**src/rtl/nbbpu_pkg.sv**
```systemverilog
// nbbpu_pkg: shared sequencer state encoding and default load opcode
package nbbpu_pkg;

   typedef enum logic [2:0] {
      S_IDLE,
      S_FETCH,
      S_LATCH_I,
      S_DATA,
      S_LATCH_D,
      S_EXEC
   } state_t;

   localparam logic [3:0] OP_LOAD_DEF = 4'hB;

   function automatic logic is_load(input logic [15:0] instr, input logic [3:0] op);
      return instr[15:12] == op;
   endfunction

endpackage

```
**src/rtl/nbbpu_sequencer.sv**
```systemverilog
// nbbpu_sequencer: multi-cycle fetch/load/execute sequencer sharing one single-port RAM between CPU and program loader
module nbbpu_sequencer
   import nbbpu_pkg::*;
#(
   parameter logic [3:0] OP_LOAD = OP_LOAD_DEF
) (
   input  logic        i_clk,
   input  logic        i_rst_n,
   input  logic        i_run,
   input  logic [15:0] i_cpu_pc,
   input  logic [15:0] i_cpu_address,
   input  logic [15:0] i_cpu_write_data,
   input  logic        i_cpu_write_enable,
   output logic        o_cpu_enable,
   output logic [15:0] o_instruction,
   output logic [15:0] o_read_data,
   output logic [15:0] o_mem_address,
   output logic [15:0] o_mem_write_data,
   output logic        o_mem_write_enable,
   input  logic [15:0] i_mem_read_data,
   input  logic        i_load_valid,
   input  logic [15:0] i_load_address,
   input  logic [15:0] i_load_data,
   output logic        o_load_ready,
   output logic        o_busy
);

   state_t      r_state;
   state_t      w_next;
   logic [15:0] r_instruction;
   logic [15:0] r_read_data;

   // State register; reset aborts any instruction in flight
   always_ff @(posedge i_clk or negedge i_rst_n) begin
      if (!i_rst_n) r_state <= S_IDLE;
      else          r_state <= w_next;
   end

   // Next state: loader wins over run in IDLE, run only sampled at instruction boundaries
   always_comb begin
      w_next = r_state;
      unique case (r_state)
         S_IDLE:    w_next = (!i_load_valid && i_run) ? S_FETCH : S_IDLE;
         S_FETCH:   w_next = S_LATCH_I;
         S_LATCH_I: w_next = is_load(i_mem_read_data, OP_LOAD) ? S_DATA : S_EXEC;
         S_DATA:    w_next = S_LATCH_D;
         S_LATCH_D: w_next = S_EXEC;
         S_EXEC:    w_next = i_run ? S_FETCH : S_IDLE;
         default:   w_next = S_IDLE;
      endcase
   end

   // Outputs: RAM port steering per state; writes only from loader (IDLE) or CPU store (EXEC)
   always_comb begin
      o_cpu_enable       = 1'b0;
      o_mem_address      = '0;
      o_mem_write_data   = '0;
      o_mem_write_enable = 1'b0;
      o_load_ready       = 1'b0;
      unique case (r_state)
         S_IDLE: begin
            if (i_load_valid) begin
               o_mem_address      = i_load_address;
               o_mem_write_data   = i_load_data;
               o_mem_write_enable = 1'b1;
               o_load_ready       = 1'b1;
            end
         end
         S_FETCH, S_LATCH_I: o_mem_address = i_cpu_pc;
         S_DATA, S_LATCH_D:  o_mem_address = i_cpu_address;
         S_EXEC: begin
            o_cpu_enable       = 1'b1;
            o_mem_address      = i_cpu_address;
            o_mem_write_data   = i_cpu_write_data;
            o_mem_write_enable = i_cpu_write_enable;
         end
         default: ;
      endcase
   end

   assign o_busy = r_state != S_IDLE;

   // Capture instruction and load data the cycle after their address was presented
   always_ff @(posedge i_clk or negedge i_rst_n) begin
      if (!i_rst_n) begin
         r_instruction <= '0;
         r_read_data   <= '0;
      end else begin
         if (r_state == S_LATCH_I) r_instruction <= i_mem_read_data;
         if (r_state == S_LATCH_D) r_read_data   <= i_mem_read_data;
      end
   end

   assign o_instruction = r_instruction;
   assign o_read_data   = r_read_data;

endmodule

```
**config.mk**
```make
export PLATFORM = ihp-sg13g2
export DESIGN_NAME = nbbpu_sequencer
export DESIGN_NICKNAME = d
export VERILOG_FILES = /design/src/rtl/nbbpu_pkg.sv /design/src/rtl/nbbpu_sequencer.sv
export SDC_FILE = /design/constraint.sdc
export NUM_CORES = 1
export LEC_CHECK = 0
export CAP_MARGIN = 20
export CORE_UTILIZATION = 35
export CTS_BUF_LIST = sg13g2_buf_4 sg13g2_buf_8
export DETAILED_ROUTE_END_ITERATION = 8
export DONT_BUFFER_PORTS = 1
export GPL_ROUTABILITY_DRIVEN = 1
export GPL_TIMING_DRIVEN = 0
export REMOVE_ABC_BUFFERS = 1
export SETUP_SLACK_MARGIN = 0.15
export SYNTH_ARGS = -nofsm -noshare
export SYNTH_HDL_FRONTEND = slang
export SYNTH_SLANG_ARGS = --single-unit
```
**constraint.sdc**
```tcl
create_clock -name i_clk -period 1.5 [get_ports i_clk]
set_clock_uncertainty 0.2 [all_clocks]
set_input_delay 0.075 -clock i_clk [delete_from_list [all_inputs] [get_ports i_clk]]
set_output_delay 0.075 -clock i_clk [all_outputs]
set_load 0.1 [all_outputs]
```
### Word-level counts from Yosys, hierarchy flattened

Index checks and enable logic that the tools add are counted.

* bits in writable memories: 0
* output and inout port bits: 68
* latch bits: 0
* register bits after elaboration: 35
* memories kept: 0
* memory bits (read-only): 0

* divide/modulo/power cells: 0
* multiplexer cells: 12
* multiply operators: 0
* reductions and logical operators: 6
* add/subtract/negate cells: 0
* shift-type cells: 0
* bitwise logic cells: 0
* equal/unequal tests: 6
* $lt $le $gt $ge: 0

Operator list (number)
* case mux 16 bit (3 select lines): 1
* two-way mux 16 bit: 2
* case mux 16 bit (2 select lines): 1
* case mux 3 bit (6 select lines): 1
* equality test 3 x 2 -> 1 bit (second input constant): 2
* equality test 3 bit (second input constant): 2
* two-way mux 1 bit: 5
* equality test 4 bit (second input constant): 1
* equality test 3 x 1 -> 1 bit (second input constant): 1
* zero test 3 bit: 1
* two-way mux 3 bit: 1
* nonzero test 3 bit: 1
* OR reduction 3 bit: 1
* case mux 1 bit (2 select lines): 1
* OR reduction 2 bit: 1
* logical AND 1 bit: 1
* zero test 1 bit: 1

### Depth between registers and ports, before layout

Gate-level depths: netlist of the first run.

* depth after elaboration: 4
* gate-level depth with buffers: 6

### Least setup slack after synthesis of the first run

No wires, ideal clock.

* kind: register -> output
* from: register r_state[2]
* to: output o_mem_write_data[10]
* arrival time: 1422 ps
* required time: 1225 ps
* setup slack: -197 ps
* stages on the path, launching flop included: 7
* cells stage by stage: dfrbpq_1 buf_8 nor2b_1 buf_2 nand2_2 buf_4 o21ai_1

* cells in the longest elaborated chain, start to end: 2
* elaborated cells on any way between the ends: 3
* those cells by class: eq/ne: 1; mux: 1; reduce/logical: 1

RTL lines
* start: declaration: RTL line nbbpu_sequencer.sv:28 `state_t r_state;`
* start signal: assignment: RTL line nbbpu_sequencer.sv:36 `else r_state <= w_next;`
* equality test 3 bit or zero test 3 bit (tied branches): RTL line nbbpu_sequencer.sv:60 `unique case (r_state)`
* case mux 16 bit (2 select lines) (*): RTL line nbbpu_sequencer.sv:60
* end: declaration: RTL line nbbpu_sequencer.sv:18 `output logic [15:0] o_mem_write_data,`

Mark *: on every way between the ends. The rest lies on a longest branch, timed or not.

### Final worst setup path of the first run

* from: register r_state[2]
* to: output o_mem_write_data[0]

The elaborated chain is that of the path after synthesis.

==> impl_metrics.tcl, run 1 <==
set metrics [dict create \
    cts_tree "built" \
    drt-metal2-wl_mm 5.99 \
    pwr-share-seq_pct 44.6 \
    clk_path_buf_depth 2 \
    hold_class "primary input to primary output" \
    grt_antenna_before_repair 0 \
    synthTopCellsByCount "mux2_1 (48), nand3_1 (48), dfrbpq_1 (35), nor2b_1 (21), inv_1 (19)" \
    post-route-drc-count 0 \
    multiInputGateArea_um2 2130 \
    portBuffers 0 \
    p_clk_share_pct 5.5 \
    clock_latency_ps 220 \
    drv_fanout 0 \
    report.final.setup_viol 34 \
    drive_gt1_share_pct 17.0 \
    numCtsBuffers 9 \
    arrival_ps 1760 \
    drt-total-wl_mm 12.0 \
    worstMarginPinSlew_ps 1050 \
    hold_violations 0 \
    worstSetupEndpointType "primary output" \
    holdWs_ps 145 \
    taps 0 \
    yosysWarningCount 1 \
    power.switching_uw 4560 \
    drtIter0Drc 102 \
    std_cell_rows 28 \
    synthDistinctLibCells 23 \
    htree_levels 3 \
    finalCriticalPeriod_ps 2030 \
    dp.final_hpwl_mm 9.21 \
    highest_layer "Metal4" \
    fmax_mhz 492 \
    synthTopCellsByArea "dfrbpq_1 (41%), mux2_1 (21%), nand3_1 (10%), nor2b_1 (4.5%), a22oi_1 (4.1%)" \
    power_frac_comb_pct 49.9 \
    chipWidth_um 145 \
    dr.pass1.iters 4 \
    vias 2052 \
    first_global_vias 2063 \
    crit_fanout 8 \
    yosys.area.top_type "dfrbpq_1" \
    power_density_nw_per_um2 1530 \
    grt_max_degree 36 \
    initial_core_util_pct 36.5 \
    place_congestion 0.600 \
    die-area_um2 20900 \
    ys_ff_latch 35 \
    clock-sinks 35 \
    fin_crit_sh_pct 136 \
    synth-seq-area-share_pct 40.7 \
    path_class "flop to primary output" \
    vias_per_cell 6.35 \
    grt-ovfl-total 0 \
    grt_pass1_wl_mm 16.9 \
    fillers 676 \
    violations "setup timing" \
    dp_cells 261 \
    place_ws_ps -884 \
    reg2reg_depth 10 \
    reg2reg_slack_ps 90 \
    synthFlopType "dfrbpq_1" \
    finalNetCount 421 \
    outcome "finished with violations" \
    crit_path_start "r_state[2]" \
    wl_per_cell_um 37.3 \
    startpoint_type "flop" \
    slew_viol_final 0 \
    max_cap_violations 0 \
    io_pins 169 \
    crit-reg2reg-launch "r_state[2]" \
    postSynthAreaPerCell_um2 16.4 \
    n_antenna_cell 0 \
    synth_area_um2 4210 \
    fin_cells 323 \
    p_int_uw 3600 \
    tns_ps -15780 \
    root_buffer "buf_4" \
    syn_inst 256 \
    core_um2 11500 \
    power.leakage_uw 0.433 \
    clk_pin_slew_ps 40 \
    wl_metal3_mm 5.94 \
    swShare_pct 55.9 \
    route.metal4.wl_um 105 \
    slew_headroom_pct 58.0 \
    rsz0062_at_grt "true" \
    antenna_left 0 \
    timing.rr.end "o_instruction[1]" \
    vdd_drop_max_mv 12.0 \
    regArea_um2 1720 \
    setup_ws_ps -533 \
    synth_top_area_share_pct 40.7 \
    area.growth.synth_to_final_pct 26.5 \
    die_y_um 145 \
    endpoint "o_mem_write_data[0]" \
    cp.required_ps 1220 \
    grtUsageTotal_pct 7.36 \
]
## critical path, stage by stage (launching register included)
cell      delay, ps
dfrbpq_2        200
buf_8            70
nor2b_2         120
buf_8            90
buf_16           60
nand2_2          80
buf_8           120
o21ai_1         800
## per-layer routing
metal	global-route usage [%]	up-vias
Metal2	17.1	964
Metal3	12.8	25
Metal4	0	0
Metal5	0	-
Metal1	-	1063
## power by group through the flow
| stage | Sequential, uW | Clock (uW) | Combinational [uW] |
|---|---|---|---|
| after global placement | 3760 | 0 | 3000 |
| after global routing | 3690 | 501 | 4250 |
| after CTS | 3650 | 457 | 3760 |
| after detailed placement | 3640 | 0 | 3280 |
| final | 3640 | 448 | 4070 |
| after floorplan | 3600 | 0 | 2750 |
## per-stage QoR
stage | cell area, um^2 | total power [uW] | util [%]
floorplan | 3930 | 6350 | -
global placement | 3930 | 6760 | 34.1
detailed placement | 4120 | 6910 | 35.7
CTS | 4980 | 7870 | 43.2
global route | 5320 | 8440 | 46.2
finish | 5320 | 8160 | 46.2
## registers in the layout, summed over array words and instances (netlist names)
| register | cells |
|---|---|
| o_instruction | 16 |
| o_read_data | 16 |
| r_state | 3 |
## area by class of cell
class                      count  share of cell area (%)
clock buffer                   9                    2.45
clock inverter                 5                   0.511
inverter                      19                    2.73
multi-input combinational    181                    40.0
sequential                    35                    32.2
timing repair buffer          74                    22.1
## layout by cell type (no fill, tap or decap), types with 2 or more instances in the layout
cell type	n
o21ai_1	18
buf_1	22
buf_16	3
nand3b_1	2
buf_4	13
dlygate4sd3_1	19
dfrbpq_1	34
nand2_2	2
a22oi_1	16
nand2_1	16
buf_2	7
inv_1	22
mux2_1	48
buf_8	19
nor2b_2	3
nor2b_1	19
nand3_1	48
## worst min path at each step
stage | slack (ps) | start | cells past startpoint | endpoint
after floorplan | -30 | i_rst_n | 0 | o_instruction[0]
after global placement | -10 | i_rst_n | 0 | o_instruction[4]
after detailed placement | -10 | i_rst_n | 0 | o_instruction[9]
after CTS | 150 | i_mem_read_data[2] | 2 | o_instruction[2]
after global routing | 140 | i_mem_read_data[6] | 2 | o_instruction[6]
final | 150 | i_load_valid | 1 | o_load_ready
## cell families after synthesis
kind of cell / synth area share, %
compound gates: 8.61
buf+inv: 9.05
flops: 40.7
mux: 20.7
simple gates: 20.9
## what timing repair did
| action | in CTS | in global routing |
|---|---|---|
| gates resized for setup | 63 | 25 |
| setup buffers | 12 | 11 |
| pin swaps | 11 | 12 |
| hold buffers | 19 | 0 |
| setup endpoints to repair | 66 | 52 |
| endpoints found under the hold margin | 70 | 0 |
(Power assumes the default switching activity.)
==> inputs of run 2 (changes only) <==
==> constraint.sdc (replaced) <==
create_clock -name i_clk -period 1.5 [get_ports i_clk]
set_clock_uncertainty 0.2 [all_clocks]
set_input_delay 0.15 -clock i_clk [delete_from_list [all_inputs] [get_ports i_clk]]
set_output_delay 0.15 -clock i_clk [all_outputs]
set_load 0.1 [all_outputs]
==> run 2 against run 1 <==
  * The flow still finishes with violations (setup timing)
  * Routed wire length increased by 0.37%
  * Critical endpoint unchanged
  * Fmax decreased by 3.4%
  * Register-to-register slack about the same
  * Flip-flop and latch count unchanged
  * Global-route usage about the same
  * Utilization decreased by 0.17 points
  * Power decreased by 0.14%
  * Die area unchanged
==> impl_metrics.tcl, run 2 (synthesized netlist as in run 1, its figures left out) <==
set metrics [dict create \
    crit-reg2reg-launch "r_state[2]" \
    first_global_vias 2062 \
    crit_fanout 8 \
    place_congestion 0.600 \
    wl_metal3_mm 5.94 \
    most-common-layout-cells "nand3_1 (48), mux2_1 (48), dfrbpq_1 (34)" \
    portBuffers 0 \
    vias_per_cell 6.37 \
    startpoint_type "flop" \
    p_clk_share_pct 5.5 \
    power.leakage_uw 0.433 \
    grt-ovfl-total 0 \
    drive_gt1_share_pct 18.0 \
    fin_cells 323 \
    htree_levels 3 \
    wl_per_cell_um 37.4 \
    dp.final_hpwl_mm 9.21 \
    finalCriticalPeriod_ps 2100 \
    pwr-share-seq_pct 44.7 \
    root_buffer "buf_4" \
    die-area_um2 20900 \
    drtIter0Drc 119 \
    max_cap_violations 0 \
    placed_cell_area_um2 4120 \
    io_pins 169 \
    taps 0 \
    die_y_um 145 \
    swShare_pct 55.9 \
    post-route-drc-count 0 \
    dr.pass1.iters 4 \
    worstHoldStart "i_mem_read_data[13]" \
    final_util_pct 46.0 \
    grt_max_degree 36 \
    setup_ws_ps -604 \
    cts_tree "built" \
    antenna_left 0 \
    grt_antenna_before_repair 0 \
    violations "setup timing" \
    slew_headroom_pct 58.1 \
    hold_violations 0 \
    outcome "finished with violations" \
    n_antenna_cell 0 \
    timing.rr.end "o_instruction[5]" \
    hold_class "primary input to flop" \
    slew_viol_final 0 \
    worstSetupEndpointType "primary output" \
    cp.required_ps 1150 \
    power_density_nw_per_um2 1540 \
    path_class "flop to primary output" \
    vdd_drop_max_mv 12.0 \
    arrival_ps 1750 \
    drt-metal2-wl_mm 6.02 \
    fin_crit_sh_pct 140 \
    reg2reg_depth 10 \
    grtUsageTotal_pct 7.39 \
    grt_pass1_wl_mm 17.0 \
    initial_core_util_pct 36.5 \
    power.total_uw 8140 \
    power.switching_uw 4550 \
    clock-sinks 35 \
    clk_pin_slew_ps 40 \
    p_int_uw 3590 \
    area.growth.synth_to_final_pct 26.0 \
    fmax_mhz 475 \
    route.metal4.wl_um 121 \
    vias 2056 \
    drt-total-wl_mm 12.1 \
    crit_path_start "r_state[2]" \
    dp_cells 261 \
    place_ws_ps -959 \
    std_cell_rows 28 \
    finalNetCount 421 \
    rsz0062_at_grt "true" \
    clk_path_buf_depth 2 \
    report.final.setup_viol 34 \
    numCtsBuffers 9 \
    clock_latency_ps 220 \
    worstMarginPinSlew_ps 1050 \
    hold_depth 3 \
    design_area_um2 5300 \
    core_um2 11500 \
    drv_fanout 0 \
    reg2reg_slack_ps 80 \
    power_frac_comb_pct 49.8 \
    chipWidth_um 145 \
    holdPathEnd "r_state[1]" \
]
-- run 2: changes by cell type in the layout (fill, tap and decap cells not counted) --
| cell | change |
|---|---|
| buf_4 | +1 |
| buf_2 | +3 |
| inv_16 | -1 |
| inv_8 | +1 |
| buf_1 | -3 |
| buf_8 | -1 |
-- run 2: worst max-delay path by stage --
stage | to | slack [ps] | depth (start not counted)
5_1_grt | o_mem_write_data[15] | -710 | 7
2_1_floorplan | o_mem_write_enable | -950 | 4
3_3_place_gp | o_mem_write_enable | -1560 | 4
4_1_cts | o_mem_write_data[0] | -630 | 7
3_5_place_dp | o_mem_write_enable | -960 | 8
6_report | o_mem_write_data[0] | -600 | 7
-- run 2: stage by stage --
stage / TNS [ps] / hold slack, ps
after global placement: -51650 / 61.0
after detailed placement: -29410 / 64.9
final: -18220 / 50.8
after global routing: -21120 / 28.6
after CTS: -18620 / 36.2
after floorplan: -23880 / 47.0
-- run 2: routing by layer --
layer   track usage [%]  share of wire, %
Metal5                0                 0
Metal4                0               1.0
Metal3             12.8                49
Metal2             17.2                50
-- run 2: repair_timing --
action | CTS | global route
setup buffers | 13 | 10
resized for setup | 66 | 23
hold buffers | 19 | 0
pin swaps | 11 | 12
setup endpoints to repair | 66 | 68
endpoints found under the hold margin | 70 | 0
-- run 2: power groups by stage --
| stage | logic (uW) | clock network, uW | registers (uW) |
|---|---|---|---|
| 3_3_place_gp | 3000 | 0 | 3760 |
| 4_1_cts | 3770 | 457 | 3650 |
| 5_1_grt | 4250 | 501 | 3690 |
| 6_report | 4060 | 448 | 3640 |
| 3_5_place_dp | 3280 | 0 | 3640 |
| 2_1_floorplan | 2750 | 0 | 3600 |
-- run 2: cell type report --
type	count	area (um^2)
flip-flops and latches	35	1720
clock inverters	5	27.2
repair buffers	74	1170
inverters	19	129
multi-input cells	181	2130
clock buffers	9	131
fillers	679	6230
-- run 2: critical path: stages (launching register included) --
cell,delay [ps]
dfrbpq_2,200
buf_8,70
nor2b_2,120
buf_8,90
buf_16,60
nand2_2,80
buf_8,110
o21ai_1,800
==> inputs of run 3 (changes only) <==
Settings changed: ABC_AREA from default to 1.
==> run 3 against run 2 <==
  * Die area is 8.6% lower
  * Register-to-register slack worse by 20 ps
  * Flip-flop and latch count stayed put
  * Largest cell class unchanged
  * The run still ends with setup timing unresolved
  * Fmax is 0.67% higher
  * Utilization is 2.8 points higher
==> impl_metrics.tcl, run 3 <==
set metrics [dict create \
    outcome "finished with violations" \
    drt-total-wl_mm 11.2 \
    synth-seq-area-share_pct 45.9 \
    yosysWarningCount 1 \
    arrival_ps 1740 \
    setup_ws_ps -590 \
    holdWs_ps 200 \
    violations "setup timing" \
    finalCriticalPeriod_ps 2090 \
    max_cap_violations 0 \
    root_buffer "buf_4" \
    synthFlopType "dfrbpq_1" \
    drtIter0Drc 161 \
    grt-ovfl-total 0 \
    crit_fanout 7 \
    grt_max_degree 36 \
    fin_crit_sh_pct 139 \
    chipWidth_um 138 \
    power.leakage_uw 0.359 \
    die_y_um 138 \
    grtUsagemetal3_pct 11.5 \
    vdd_drop_max_mv 13.4 \
    rsz0062_at_grt "true" \
    vias_per_cell 6.00 \
    first_global_vias 2021 \
    drive_gt1_share_pct 20.4 \
    synthTopCellsByCount "nand2_1 (69), inv_1 (38), dfrbpq_1 (35), o21ai_1 (34), nor2b_1 (33)" \
    initial_core_util_pct 37.0 \
    multiInputGateArea_um2 1770 \
    grt_antenna_before_repair 0 \
    design_area_um2 4920 \
    synthTopCellsByArea "dfrbpq_1 (46%), nand2_1 (13%), o21ai_1 (8.3%), nor2b_1 (8.0%), inv_1 (5.5%)" \
    dp.final_hpwl_mm 8.18 \
    htree_levels 3 \
    slew_headroom_pct 57.7 \
    finalNetCount 455 \
    numCtsBuffers 9 \
    worstMarginPinSlew_ps 1060 \
    antenna_left 0 \
    grtUsageTotal_pct 7.59 \
    cts_tree "built" \
    fillers 593 \
    io_pins 169 \
    core_um2 10100 \
    grt-busiest-layer "Metal2" \
    hold_violations 0 \
    clk_path_buf_depth 2 \
    path_class "flop to primary output" \
    place_congestion 0.638 \
    area.growth.synth_to_final_pct 31.9 \
    regArea_um2 1720 \
    vias 2143 \
    clk_pin_slew_ps 40 \
    metal4_usage_pct 0.317 \
    clock-sinks 35 \
    std_cell_rows 26 \
    yosysMostFrequentCell "nand2_1" \
    slew_viol_final 0 \
    dr.pass1.iters 4 \
    wl_per_cell_um 31.5 \
    portBuffers 0 \
    mostFrequentLayoutCell "nand2_1" \
    startpoint_type "flop" \
    syn_inst 287 \
    most-common-layout-cells "nand2_1 (47), inv_1 (40), o21ai_1 (34)" \
    synthDistinctLibCells 19 \
    worstSetupEndpointType "primary output" \
    yosys.area.top_type "dfrbpq_1" \
    die-area_um2 19100 \
    grt_util_metal2_pct 19.6 \
    report.final.setup_viol 33 \
    place_ws_ps -753 \
    postSynthAreaPerCell_um2 13.0 \
    post-route-drc-count 0 \
    fmax_mhz 478 \
    taps 0 \
    power_density_nw_per_um2 1360 \
    drv_fanout 0 \
    clock_latency_ps 220 \
    hold_class "primary input to flop" \
    cp.required_ps 1150 \
    grt_pass1_wl_mm 15.8 \
    tns_ps -15640 \
    ys_ff_latch 35 \
    synth_top_area_share_pct 45.9 \
    placed_cell_area_um2 3780 \
    n_antenna_cell 0 \
    synth_area_um2 3730 \
]
[run 3: changes by cell type after synthesis, sizes merged, moves of 16 or more]
cell   before  now
a21oi       0   16
a22oi      16    0
inv        19   38
mux2       48    0
nand2      18   70
nand3      48    2
nand4       0   16
nor2        2   22
o21ai      18   34
[run 3: cell families after synthesis]
| kind of cell | share of synthesized area [%] |
|---|---|
| DFF | 45.9 |
| buffers and inverters | 9.04 |
| and+or+nand+nor | 32.6 |
| AOI/OAI and AO/OA | 12.5 |
[run 3: layout make-up]
cell class / instances / share of cell area (%)
clock buffer: 9 / 2.65
clock inverter: 5 / 0.553
inverter: 38 / 4.94
multi-input combinational: 198 / 35.9
sequential: 35 / 34.9
timing repair buffer: 72 / 21.0
[run 3: worst paths after layout]
kind / start / to / slack (ps) / depth (start not counted)
worst max-delay path: r_state[0] / o_mem_write_data[9] / -590 / 7
worst min-delay path: i_run / r_state[0] / 200 / 3
worst max register to register: r_state[0] / r_state[0] / 60 / 9
worst min register to register: r_state[2] / r_state[1] / 310 / 4
max in group asynchronous: i_rst_n / o_instruction[13] / 350 / 3
min in group asynchronous: i_rst_n / o_instruction[4] / 450 / 2
[run 3: layer usage]
layer	wire [um]	up-vias
Metal1	-	1079
Metal2	5850	987
Metal3	4900	77
Metal4	478	0
Metal5	0	-
[run 3: what timing repair did]
action,CTS,global route
hold endpoints to repair,70,0
resized for setup,73,23
pin swaps,13,8
setup buffers,16,7
hold buffers,19,0
endpoints found under the setup margin,51,51
[run 3: power by group]
group          internal [uW]  switching (uW)
registers               1800            1450
logic                    828            2170
clock network            230             219
total                   2860            3840
[run 3: per-stage QoR]
| stage | total power (uW) | cells | util, % |
|---|---|---|---|
| after floorplan | 5210 | 271 | - |
| after global placement | 5500 | 271 | 35.7 |
| after detailed placement | 5610 | 296 | 37.5 |
| after CTS | 6550 | 345 | 46.6 |
| after global routing | 6960 | 357 | 48.8 |
| final | 6700 | 357 | 48.8 |
[run 3: critical path: stages, from the launching register on]
cell and delay [ps]:
dfrbpq_2 190, nor2_2 80, buf_8 90, buf_16 60, nand3_1 80, buf_2 130, buf_8 110, o21ai_1 790
